File: src/rtl/mem_stage_if.sv
// -----------------------------------------------------------------------------
// mem_stage_if
// Request/acknowledge data-memory bus between the memory-access stage and the
// data memory.
//
//   req    stage -> memory  access request, held until ack
//   we     stage -> memory  request is a write
//   addr   stage -> memory  word-aligned byte address
//   wdata  stage -> memory  store data
//   ack    memory -> stage  one-cycle completion pulse
//   rdata  memory -> stage  read data, valid with ack
//
// master: the pipeline stage side.  slave: the memory side.
// -----------------------------------------------------------------------------
interface mem_stage_if #(
    parameter int ADDR_W = 32,
    parameter int DATA_W = 32
);
    logic              req;
    logic              we;
    logic [ADDR_W-1:0] addr;
    logic [DATA_W-1:0] wdata;
    logic              ack;
    logic [DATA_W-1:0] rdata;

    modport master (
        output req, we, addr, wdata,
        input  ack, rdata
    );

    modport slave (
        input  req, we, addr, wdata,
        output ack, rdata
    );
endinterface

File: src/rtl/mem_stage.sv
// -----------------------------------------------------------------------------
// mem_stage
// Pipeline memory-access stage.  Takes the execute bundle, performs at most one
// outstanding load/store over the dmem bus, and produces the writeback bundle
// and the registered branch redirect.  stall_flag freezes the execute stage
// while an access is in flight.
//
// Ports:
//   clk, reset            clock, asynchronous active-high reset
//   ex_*                  execute bundle (ex_result doubles as byte address)
//   stall_flag            combinational stall back to execute
//   dmem (master)         request/ack data-memory bus
//   wb_valid/reg_write/rd/data   writeback bundle (wb_valid is a pulse)
//   pc_src, pc_target     branch redirect (pc_src is a pulse)
//   mem_err               pulse on malformed or misaligned memory op
//
// The address is taken from the low ADDR_W bits of ex_result, so ADDR_W must
// not exceed DATA_W.
// -----------------------------------------------------------------------------
module mem_stage #(
    parameter int ADDR_W = 32,
    parameter int DATA_W = 32
) (
    input  logic              clk,
    input  logic              reset,
    input  logic              ex_valid,
    input  logic [DATA_W-1:0] ex_result,
    input  logic [DATA_W-1:0] ex_store_data,
    input  logic              ex_mem_read,
    input  logic              ex_mem_write,
    input  logic              ex_reg_write,
    input  logic [4:0]        ex_rd,
    input  logic              ex_branch,
    input  logic              ex_zero,
    input  logic [ADDR_W-1:0] ex_branch_target,
    output logic              stall_flag,
    mem_stage_if.master       dmem,
    output logic              wb_valid,
    output logic              wb_reg_write,
    output logic [4:0]        wb_rd,
    output logic [DATA_W-1:0] wb_data,
    output logic              pc_src,
    output logic [ADDR_W-1:0] pc_target,
    output logic              mem_err
);

    typedef enum logic {S_IDLE, S_WAIT} state_t;

    state_t state, next_state;

    logic       accept;
    logic       one_op;
    logic       aligned;
    logic       launch;
    logic       bad_op;
    logic       alu_op;
    logic       done;

    // Access context kept across the WAIT state
    logic [4:0] lat_rd;
    logic       lat_reg_write;
    logic       lat_load;

    // State register
    always_ff @(posedge clk or posedge reset) begin
        if (reset) state <= S_IDLE;
        else       state <= next_state;
    end

    // Instruction classification, next state and the combinational stall.
    // Only IDLE looks at the execute bundle; in WAIT it is ignored entirely.
    always_comb begin
        next_state = state;
        accept     = (state == S_IDLE) && ex_valid;
        one_op     = ex_mem_read ^ ex_mem_write;
        aligned    = (ex_result[1:0] == 2'b00);
        launch     = accept && one_op && aligned;
        bad_op     = accept && ((ex_mem_read && ex_mem_write) || (one_op && !aligned));
        alu_op     = accept && !ex_mem_read && !ex_mem_write;
        done       = (state == S_WAIT) && dmem.ack;
        case (state)
            S_IDLE: if (launch) next_state = S_WAIT;
            S_WAIT: if (dmem.ack) next_state = S_IDLE;
            default: next_state = S_IDLE;
        endcase
        // Low in the ack cycle so execute advances on the completing edge
        stall_flag = launch || ((state == S_WAIT) && !dmem.ack);
    end

    // Registered outputs: memory request, writeback bundle, redirect, error.
    // Pulses default low each cycle; data outputs hold until rewritten.
    always_ff @(posedge clk or posedge reset) begin
        if (reset) begin
            dmem.req      <= 1'b0;
            dmem.we       <= 1'b0;
            dmem.addr     <= '0;
            dmem.wdata    <= '0;
            lat_rd        <= '0;
            lat_reg_write <= 1'b0;
            lat_load      <= 1'b0;
            wb_valid      <= 1'b0;
            wb_reg_write  <= 1'b0;
            wb_rd         <= '0;
            wb_data       <= '0;
            pc_src        <= 1'b0;
            pc_target     <= '0;
            mem_err       <= 1'b0;
        end else begin
            wb_valid <= 1'b0;
            pc_src   <= 1'b0;
            mem_err  <= 1'b0;

            if (accept) begin
                pc_src    <= ex_branch && ex_zero;
                pc_target <= ex_branch_target;
            end

            if (launch) begin
                dmem.req      <= 1'b1;
                dmem.we       <= ex_mem_write;
                dmem.addr     <= ex_result[ADDR_W-1:0];
                dmem.wdata    <= ex_store_data;
                lat_rd        <= ex_rd;
                lat_reg_write <= ex_reg_write;
                lat_load      <= ex_mem_read;
            end

            if (alu_op) begin
                wb_valid     <= 1'b1;
                wb_data      <= ex_result;
                wb_rd        <= ex_rd;
                wb_reg_write <= ex_reg_write;
            end

            if (bad_op) begin
                wb_valid     <= 1'b1;
                mem_err      <= 1'b1;
                wb_reg_write <= 1'b0;
                wb_rd        <= ex_rd;
            end

            // Stores complete without touching the register file or wb_data
            if (done) begin
                dmem.req     <= 1'b0;
                wb_valid     <= 1'b1;
                wb_rd        <= lat_rd;
                wb_reg_write <= lat_load && lat_reg_write;
                if (lat_load) wb_data <= dmem.rdata;
            end
        end
    end

endmodule

File: src/flat_wrapper.sv
// flat-port wrapper written by rule: the top's interface ports become plain ports
module mem_stage_flat 
#(
    parameter int ADDR_W = 32,
    parameter int DATA_W = 32
)
  (clk, reset, ex_valid, ex_result, ex_store_data, ex_mem_read, ex_mem_write, ex_reg_write, ex_rd, ex_branch, ex_zero, ex_branch_target, stall_flag, wb_valid, wb_reg_write, wb_rd, wb_data, pc_src, pc_target, mem_err, dmem_req, dmem_we, dmem_addr, dmem_wdata, dmem_ack, dmem_rdata);
  mem_stage_if #(.ADDR_W(ADDR_W), .DATA_W(DATA_W)) dmem_i ();
  input  logic clk;
  input  logic reset;
  input  logic ex_valid;
  input  logic [DATA_W-1:0] ex_result;
  input  logic [DATA_W-1:0] ex_store_data;
  input  logic ex_mem_read;
  input  logic ex_mem_write;
  input  logic ex_reg_write;
  input  logic [4:0] ex_rd;
  input  logic ex_branch;
  input  logic ex_zero;
  input  logic [ADDR_W-1:0] ex_branch_target;
  output logic stall_flag;
  output logic wb_valid;
  output logic wb_reg_write;
  output logic [4:0] wb_rd;
  output logic [DATA_W-1:0] wb_data;
  output logic pc_src;
  output logic [ADDR_W-1:0] pc_target;
  output logic mem_err;
  output wire logic [$bits(dmem_i.req)-1:0] dmem_req;
  output wire logic [$bits(dmem_i.we)-1:0] dmem_we;
  output wire logic [$bits(dmem_i.addr)-1:0] dmem_addr;
  output wire logic [$bits(dmem_i.wdata)-1:0] dmem_wdata;
  input wire logic [$bits(dmem_i.ack)-1:0] dmem_ack;
  input wire logic [$bits(dmem_i.rdata)-1:0] dmem_rdata;
  assign dmem_req = dmem_i.req;
  assign dmem_we = dmem_i.we;
  assign dmem_addr = dmem_i.addr;
  assign dmem_wdata = dmem_i.wdata;
  assign dmem_i.ack = dmem_ack;
  assign dmem_i.rdata = dmem_rdata;
  mem_stage #(.ADDR_W(ADDR_W), .DATA_W(DATA_W)) u_core (.clk(clk), .reset(reset), .ex_valid(ex_valid), .ex_result(ex_result), .ex_store_data(ex_store_data), .ex_mem_read(ex_mem_read), .ex_mem_write(ex_mem_write), .ex_reg_write(ex_reg_write), .ex_rd(ex_rd), .ex_branch(ex_branch), .ex_zero(ex_zero), .ex_branch_target(ex_branch_target), .stall_flag(stall_flag), .dmem(dmem_i), .wb_valid(wb_valid), .wb_reg_write(wb_reg_write), .wb_rd(wb_rd), .wb_data(wb_data), .pc_src(pc_src), .pc_target(pc_target), .mem_err(mem_err));
endmodule
File: config.mk
export PLATFORM = asap7
export DESIGN_NAME = mem_stage_flat
export DESIGN_NICKNAME = d
export VERILOG_FILES = /design/src/rtl/mem_stage_if.sv /design/src/rtl/mem_stage.sv /design/src/flat_wrapper.sv
export SDC_FILE = /design/constraint.sdc
export NUM_CORES = 1
export LEC_CHECK = 0
export BUFFER_PORTS_ARGS = -buffer_cell BUFx4_ASAP7_75t_R
export CAP_MARGIN = 20
export CORE_ASPECT_RATIO = 0.8
export CORE_UTILIZATION = 51
export CORNER = TC
export CTS_CLUSTER_DIAMETER = 40
export DETAILED_ROUTE_END_ITERATION = 6
export PLACE_DENSITY = 0.91
export SETUP_SLACK_MARGIN = 30.0
export SLEW_MARGIN = 0
export SYNTH_ARGS = -nofsm -noshare
export SYNTH_HDL_FRONTEND = slang
export SYNTH_SLANG_ARGS = --single-unit
File: constraint.sdc
# times in ps, capacitances in fF
create_clock -name clk -period 500 [get_ports clk]
set_input_delay 75 -clock clk [delete_from_list [all_inputs] [get_ports clk]]
set_output_delay 75 -clock clk [all_outputs]
set_load 2 [all_outputs]
== Yosys cells after proc, flatten, opt, wreduce, memory -nomap -nowiden ==
Index checks and enable logic that the tools add are counted.

* Flip-flop bits (word level): 147
* Latch bits: 0
* Bits in writable memories: 0
* ROM bits: 0
* Input port bits: 142
* Output and inout port bits: 140
* Word-level logic and storage cells: 57
* Memories kept: 0

* Add/subtract/negate cells: 0
* Multiply operators: 0
* Divide/modulo/power cells: 0
* Order comparisons: 0
* Eq/ne operators: 0
* Shift-type cells: 0
* Mux-type cells: 19
* Bitwise logic cells: 2
* Reduce and logical (&&, ||, !) cells: 21

{| class="wikitable"
|+ Operator list
! operator !! number
|-
| $mux W32 || 3
|-
| $mux W5 || 3
|-
| $logic_and A1 B1 Y1 || 12
|-
| $mux W1 || 12
|-
| $logic_not A1 Y1 || 4
|-
| $reduce_bool A3 Y1 || 1
|-
| $logic_not A2 Y1 || 1
|-
| $logic_or A1 B1 Y1 || 2
|-
| $pmux W1 S2 || 1
|-
| $reduce_bool A2 Y1 || 1
|-
| $not A1 Y1 || 1
|-
| $xor A1 B1 Y1 || 1
|}

== Depth between registers and ports, before layout ==
Gate-level depths: netlist of the first run.

* Depth after elaboration: 7
* Gate-level depth with buffers: 7
* Mapped depth without buffers: 4

== Worst setup path before layout of the first run ==
No wires, ideal clock.

* Path type: input to output
* From: input ex_result[0]
* To: output stall_flag
* Arrival: 205.3 ps
* Data required time: 425.0 ps
* Slack: 219.7 ps
* Stages: 5
* Buffers on the path: 2
* Path through: OR2x2 OR3x1 BUFx3 BUFx2 OAI21x1

* Cells in the longest elaborated chain, start to end: 3

{| class="wikitable"
|+ Ends and longest elaborated chain
! what !! RTL line !! text
|-
| from (decl) || flat_wrapper.sv:12 || <nowiki>input logic [DATA_W-1:0] ex_result;</nowiki>
|-
| $logic_not A2 Y1 || mem_stage.sv:76 || <nowiki>aligned = (ex_result[1:0] == 2'b00);</nowiki>
|-
| $logic_and A1 B1 Y1 || mem_stage.sv:77 || <nowiki>launch = accept && one_op && aligned;</nowiki>
|-
| $logic_or A1 B1 Y1 || mem_stage.sv:87 || <nowiki>stall_flag = launch || ((state == S_WAIT) && !dmem.ack);</nowiki>
|-
| to (decl) || flat_wrapper.sv:21 || <nowiki>output logic stall_flag;</nowiki>
|}

Every way passes these cells.

== Worst setup path after layout of the first run ==
* From: register u_core.state
* To: output stall_flag

* Cells in the longest elaborated chain, start to end: 5
* Elaborated cells on any way between the ends: 6
* Those cells by class: 1 x bitwise; 5 x reduce/logical

{| class="wikitable"
|+ Ends and longest elaborated chain
! what !! RTL line !! text
|-
| from (decl) || mem_stage.sv:49 || <nowiki>state_t state, next_state;</nowiki>
|-
| from (signal assigned) || mem_stage.sv:67 || <nowiki>else state <= next_state;</nowiki>
|-
| $not A1 Y1 || mem_stage.sv:74 || <nowiki>accept = (state == S_IDLE) && ex_valid;</nowiki>
|-
| $logic_and A1 B1 Y1 || mem_stage.sv:74 ||
|-
| $logic_and A1 B1 Y1 (2 in a row) || mem_stage.sv:77 ||
|-
| $logic_or A1 B1 Y1 (*) || mem_stage.sv:87 ||
|}

Every way passes the cells marked *; elsewhere a longest branch is shown, timed or not.

==> results.cfg, run 1 <==
[global_routing]
grt.overflow.total = 0
grt_max_degree = 80
grt_usage_pct = 11.5
grt_pass1_wl_mm = 3.67
grt_pass1_vias = 6976

[die]
core_um2 = 189
start_util_pct = 52.4
die_area_um2 = 254
io_pins = 282
die_h_um = 14.5
fp.dieW_um = 17.6
rows = 45

[route]
drtPass1Iterations = 4
vias = 7509
routedWlPerCell_um = 2.03
drc = 0
ant_nets = 0
wl_mm = 2.41
via_per_inst = 6.34
drtIter0Drc = 223

[finish]
drive_gt1_share_pct = 45.2
final_cell_mix = BUFx4, DFFASRHQNx1, TIEHIx1
areaGrowthSynthToFinish_pct = 40.6
antennaDiodeCount = 0
multi_input_area_um2 = 33.0
fin_cells = 1184
stdcell_area_um2 = 139
final_util_pct = 73.7
nets = 1223
regArea_um2 = 55.7
nFillCells = 886
mostFrequentLayoutCell = BUFx4

[hold_path]
holdCritPathClass = primary input to asynchronous set/reset pin

[yosys]
ys_ff_latch = 147
seq_area_frac_synth_pct = 56.2
synth.distinct_cells = 27
synth.avg_cell_area_um2 = 0.149
yosys_warnings = 1
syn_inst = 665
synth_area_um2 = 99.1

[place]
globalplace.congestion = 0.577
postPlaceCellArea_um2 = 134
place_ws_ps = 137
hpwlAfterDp_mm = 1.82
place_inst = 1152
port_buffers = 281

[timing]
drv_slew = 0
rsz0062_at_grt = no
relSlewSlack_pct = 20.7
post-route-min-period_ps = 423
min_period_over_period_pct = 84.7
finalHoldViolations = 0
max_freq_mhz = 2360
setup_viol = 0
worst_pin_slew_ps = 254
setup-tns-final_ps = 0
fin_skew_ps = 5.91
hold_ws_ps = 9.68
setup_ws_ps = 76.5

[pwr]
combPwrFrac_pct = 34.9
p_int_uw = 835
p_per_area_mw_per_mm2 = 8750
p_seq_share_pct = 38.7
irDropWorstVdd_uv = 4450
p_clk_share_pct = 26.4
power.leakage_nw = 104
power_mw = 1.22
power_switching_share_pct = 31.5
p_sw_uw = 384

[setup_path]
critical_path_class = flip-flop to output pin
path_max_fanout = 28
crit_required_ps = 425
worst_ep_arrival_time_ps = 348
cp-start-kind = flip-flop
critPathCaptureType = output pin

[clock_network]
postCtsSetupBuffers = 0
ctsResizeCount = 0
clk_latency_ps = 85
cts_buffers = 17
cts_root_buf = BUFx4
path_clk_slew_ps = 17
h-tree-depth = 4
cts_tree = done
hold_buffers = 0
cts.sinks = 147
cts_buffer_depth = 2

[job]
drv_cap = 0

[outcome]
outcome = finished clean
[routing by layer]
layer  vias up  wire (µm)  GRT usage [%]
M4         175        382           6.30
M5           0        165           4.85
M1        2753          -              -
M2        3923        759           24.7
M6           0          0              0
M3         658       1100           21.4
M7           -          0              0
[kinds of logic after synthesis]
family | count (synthesis) | share of synthesized area (%)
flip-flops | 147 | 56.2
AO/OA/AOI/OAI | 153 | 16.9
buffers and inverters | 183 | 10.5
XOR/XNOR | 1 | 0.177
AND/OR/NAND/NOR | 180 | 16.2
other | 1 | 0.0441
[worst max-delay path, stage by stage (launching register included)]
cell and delay, ps:
DFFASRHQNx1 90, NAND2x2 27, OR3x1 28, BUFx3 54, OAI21x1 25, BUFx4 33
[cell type report]
cell class                      instances  share of cell area (%)
Clock inverter                         14                    1.50
Tap cell                               90                    1.88
Inverter                              146                    4.62
Timing Repair Buffer                  288                    21.2
Clock buffer                           18                    2.56
Sequential cell                       147                    40.0
Multi-Input combinational cell        334                    23.7
Tie cell                              147                    4.62
[power groups by stage]
stage / registers [mW] / logic (mW) / clock network [mW]
3_3_place_gp: 0.478 / 0.420 / 0
5_1_grt: 0.476 / 0.444 / 0.336
4_1_cts: 0.472 / 0.427 / 0.324
2_1_floorplan: 0.473 / 0.248 / 0
3_5_place_dp: 0.479 / 0.425 / 0
6_report: 0.472 / 0.426 / 0.321
[synthesized netlist by cell type, drive strengths merged]
master / number / area share [%]
DFFASRHQN: 147 / 56
INV: 146 / 6.4
OA21: 122 / 13
NAND2: 72 / 6.4
OR2: 42 / 3.7
BUF: 37 / 4.0
NOR2: 28 / 2.5
AO221: 22 / 3.2
AND3: 14 / 1.2
OR4: 10 / 1.0
OR3: 9 / 0.81
AND2: 5 / 0.50
AO32: 2 / 0.24
OAI21: 2 / 0.24
AO21: 1 / 0.088
AOI211: 1 / 0.18
AOI21: 1 / 0.12
OA211: 1 / 0.12
OA22: 1 / 0.15
TIEHI: 1 / 0.044
XNOR2: 1 / 0.18
[sequential cells by signal, summed over array words and instances (netlist names)]
| signal | flops |
|---|---|
| u_core.lat_rd | 5 |
| u_core.dmem.req | 1 |
| u_core.dmem.addr | 32 |
| u_core.lat_reg_write | 1 |
| u_core.dmem.wdata | 32 |
| u_core.wb_rd | 5 |
| u_core.pc_src | 1 |
| u_core.wb_data | 32 |
| u_core.wb_reg_write | 1 |
| u_core.state | 1 |
| u_core.mem_err | 1 |
| u_core.lat_load | 1 |
| u_core.dmem.we | 1 |
| u_core.wb_valid | 1 |
| u_core.pc_target | 32 |
[final timing paths]
kind / endpoint / cells after the start / start / slack, ps
min in group clk: u_core.state / 2 / dmem_ack / 11
max: stall_flag / 5 / u_core.state / 77
min reg2reg: u_core.dmem.req / 1 / u_core.dmem.req / 60
max in group asynchronous: u_core.wb_rd[1] / 3 / reset / 303
min: u_core.wb_data[2] / 2 / reset / 10
max reg2reg: u_core.wb_data[8] / 5 / u_core.state / 179
Note: power is estimated with default switching activity, not from simulation.
==> run 2: changes to the inputs <==
--- a/config.mk
+++ b/config.mk
@@ -8,11 +8,11 @@
 export BUFFER_PORTS_ARGS = -buffer_cell BUFx4_ASAP7_75t_R
 export CAP_MARGIN = 20
 export CORE_ASPECT_RATIO = 0.8
-export CORE_UTILIZATION = 51
+export CORE_UTILIZATION = 46
 export CORNER = TC
 export CTS_CLUSTER_DIAMETER = 40
 export DETAILED_ROUTE_END_ITERATION = 6
-export PLACE_DENSITY = 0.91
+export PLACE_DENSITY = 0.87
 export SETUP_SLACK_MARGIN = 30.0
 export SLEW_MARGIN = 0
 export SYNTH_ARGS = -nofsm -noshare
==> constraint.sdc (replaced) <==
# times in ps, capacitances in fF
create_clock -name clk -period 350 [get_ports clk]
set_input_delay 52.5 -clock clk [delete_from_list [all_inputs] [get_ports clk]]
set_output_delay 52.5 -clock clk [all_outputs]
set_load 2 [all_outputs]
==> run 2 against run 1 <==
Net effect:
- the run now ends with setup timing unresolved
- critical path type is now flip-flop to flip-flop
- register-to-register slack got worse by 180 ps
- clock-buffer cell count increased by 2
- highest routed layer unchanged
- cell count increased by 9.0%
- clock skew increased by 1.3 ps
==> results.cfg, run 2 (synthesized netlist as in run 1, its figures left out) <==
[setup_path]
critPathTopFamily = simple AND/OR/NAND/NOR gates
setup.worst_path.start = u_core.state
critPathCaptureType = flip-flop
worst_ep_arrival_time_ps = 417
cp_num_buf_inv = 2
worstReg2RegStart = u_core.state
path_max_fanout = 124
crit_required_ps = 415
cpPeakStageDelay_ps = 71
critical_path_class = flip-flop to flip-flop
critical_path.cell_chain = NAND2x2 -> OR3x2 -> BUFx3 -> BUFx24 -> NAND2x1 -> OA21x2
cp-start-kind = flip-flop
critPathSlowestCell = DFFASRHQNx1

[timing]
post-route-min-period_ps = 352
setup_viol = 7
fin_skew_ps = 7.17
drv_slew = 0
setup_ws_ps = -1.86
setup-tns-final_ps = -5.81
min_period_over_period_pct = 101
max_freq_mhz = 2840
worst_pin_slew_ps = 256
relSlewSlack_pct = 20.0
finalHoldViolations = 0
rsz0062_at_grt = no

[route]
wl_mm = 2.54
vias = 8018
wl_m4_um = 335
via_per_inst = 6.22
wl_m3_mm = 1.20
drtPass1Iterations = 4
routedWlPerCell_um = 1.97
drc = 0
ant_nets = 0
wl_m2_um = 836
top_layer = M5
drtIter0Drc = 194

[pwr]
p_clk_share_pct = 25.7
p_sw_uw = 547
p_seq_share_pct = 38.4
power_switching_share_pct = 31.1
combPwrFrac_pct = 35.9
p_per_area_mw_per_mm2 = 11900
irDropWorstVdd_uv = 6570
power.leakage_nw = 112
power_mw = 1.76
p_int_mw = 1.21

[die]
die_area_um2 = 279
io_pins = 282
fp.dieW_um = 18.4
die_h_um = 15.1
core_um2 = 212
start_util_pct = 46.7
rows = 48

[outcome]
outcome = finished, violations left
violations = setup timing

[place]
globalplace.congestion = 0.559
port_buffers = 281
place_ws_ps = 47.8
postPlaceCellArea_um2 = 134
hpwlAfterDp_mm = 1.82

[finish]
antennaDiodeCount = 0
drive_gt1_share_pct = 50.0
areaGrowthSynthToFinish_pct = 48.5
stdcell_area_um2 = 147
final_cell_mix = BUFx4, DFFASRHQNx1, TIEHIx1
nFillCells = 982
mostFrequentLayoutCell = BUFx4
nets = 1323

[global_routing]
grt_max_degree = 125
grt_pass1_wl_mm = 3.95
grt.overflow.total = 0
grt_pass1_vias = 7756
grt_usage_pct = 11.1

[hold_path]
hp-start = dmem_ack
holdCritPathClass = primary input to flip-flop

[clock_network]
cts_buffer_depth = 2
cts_buffers = 17
path_clk_slew_ps = 17
h-tree-depth = 4
cts_tree = done
cts_root_buf = BUFx4
clk_latency_ps = 85
cts.sinks = 147

[job]
drv_cap = 0
[run 2: cell types whose count changed in the layout (fill, tap and decap cells not counted), sizes merged]
cell,delta
INV,-2
BUF,+102
[run 2: area by class of cell]
type	instances	area (µm²)	share of cell area, %
flip-flops and latches	147	55.7	37.9
repair buffers	388	37.2	25.3
multi-input cells	334	33.1	22.5
inverters	146	6.43	4.37
tie cells	147	6.43	4.37
clock buffers	20	3.72	2.53
well taps	96	2.80	1.90
clock inverters	12	1.81	1.23
[run 2: path summary, 6_finish.rpt]
kind / end / slack [ps] / depth (start not counted)
setup / recovery: u_core.dmem.addr[24] / -2 / 6
hold / removal: u_core.state / 6 / 3
setup reg to reg: u_core.dmem.addr[24] / -2 / 6
hold reg to reg: u_core.dmem.req / 58 / 1
max in group asynchronous: u_core.wb_data[19] / 232 / 4
min in group asynchronous: u_core.wb_data[23] / 9 / 3
[run 2: timing repair]
item | CTS | global route
pin swaps | 0 | 1
setup buffers | 1 | 1
endpoints found under the setup margin | 1 | 38
gates resized for setup | 1 | 2
hold buffers | 95 | 1
endpoints found under the hold margin | 126 | 1
[run 2: metrics by stage]
step / utilization (%) / instances / hold WS [ps]
6_report: 69.4 / 1290 / 6.03
2_1_floorplan: - / 811 / 54.1
3_3_place_gp: 63.4 / 1160 / 58.4
3_5_place_dp: 63.4 / 1160 / 59.1
5_1_grt: 69.4 / 1290 / 0.702
4_1_cts: 69.3 / 1288 / 3.49
[run 2: power groups by stage]
stage | sequential (mW) | clock, mW | combinational, mW
2_1_floorplan | 0.675 | 0 | 0.355
3_3_place_gp | 0.682 | 0 | 0.602
3_5_place_dp | 0.684 | 0 | 0.609
4_1_cts | 0.674 | 0.455 | 0.631
5_1_grt | 0.681 | 0.471 | 0.658
6_report | 0.675 | 0.451 | 0.631
[run 2: worst register-to-register path, delay by kind of cell, from the launching register on]
kind	cells	stage delay [ps]
AOI/OAI and AO/OA	1	28
buffers and inverters	2	55
DFF	1	71
and+or+nand+nor	3	178
[run 2: per-layer routing]
layer	track usage [%]	vias up
M1	-	2952
M2	24.3	4234
M3	21.4	655
M4	4.92	177
M5	4.40	0
M6	0	0
M7	0	-
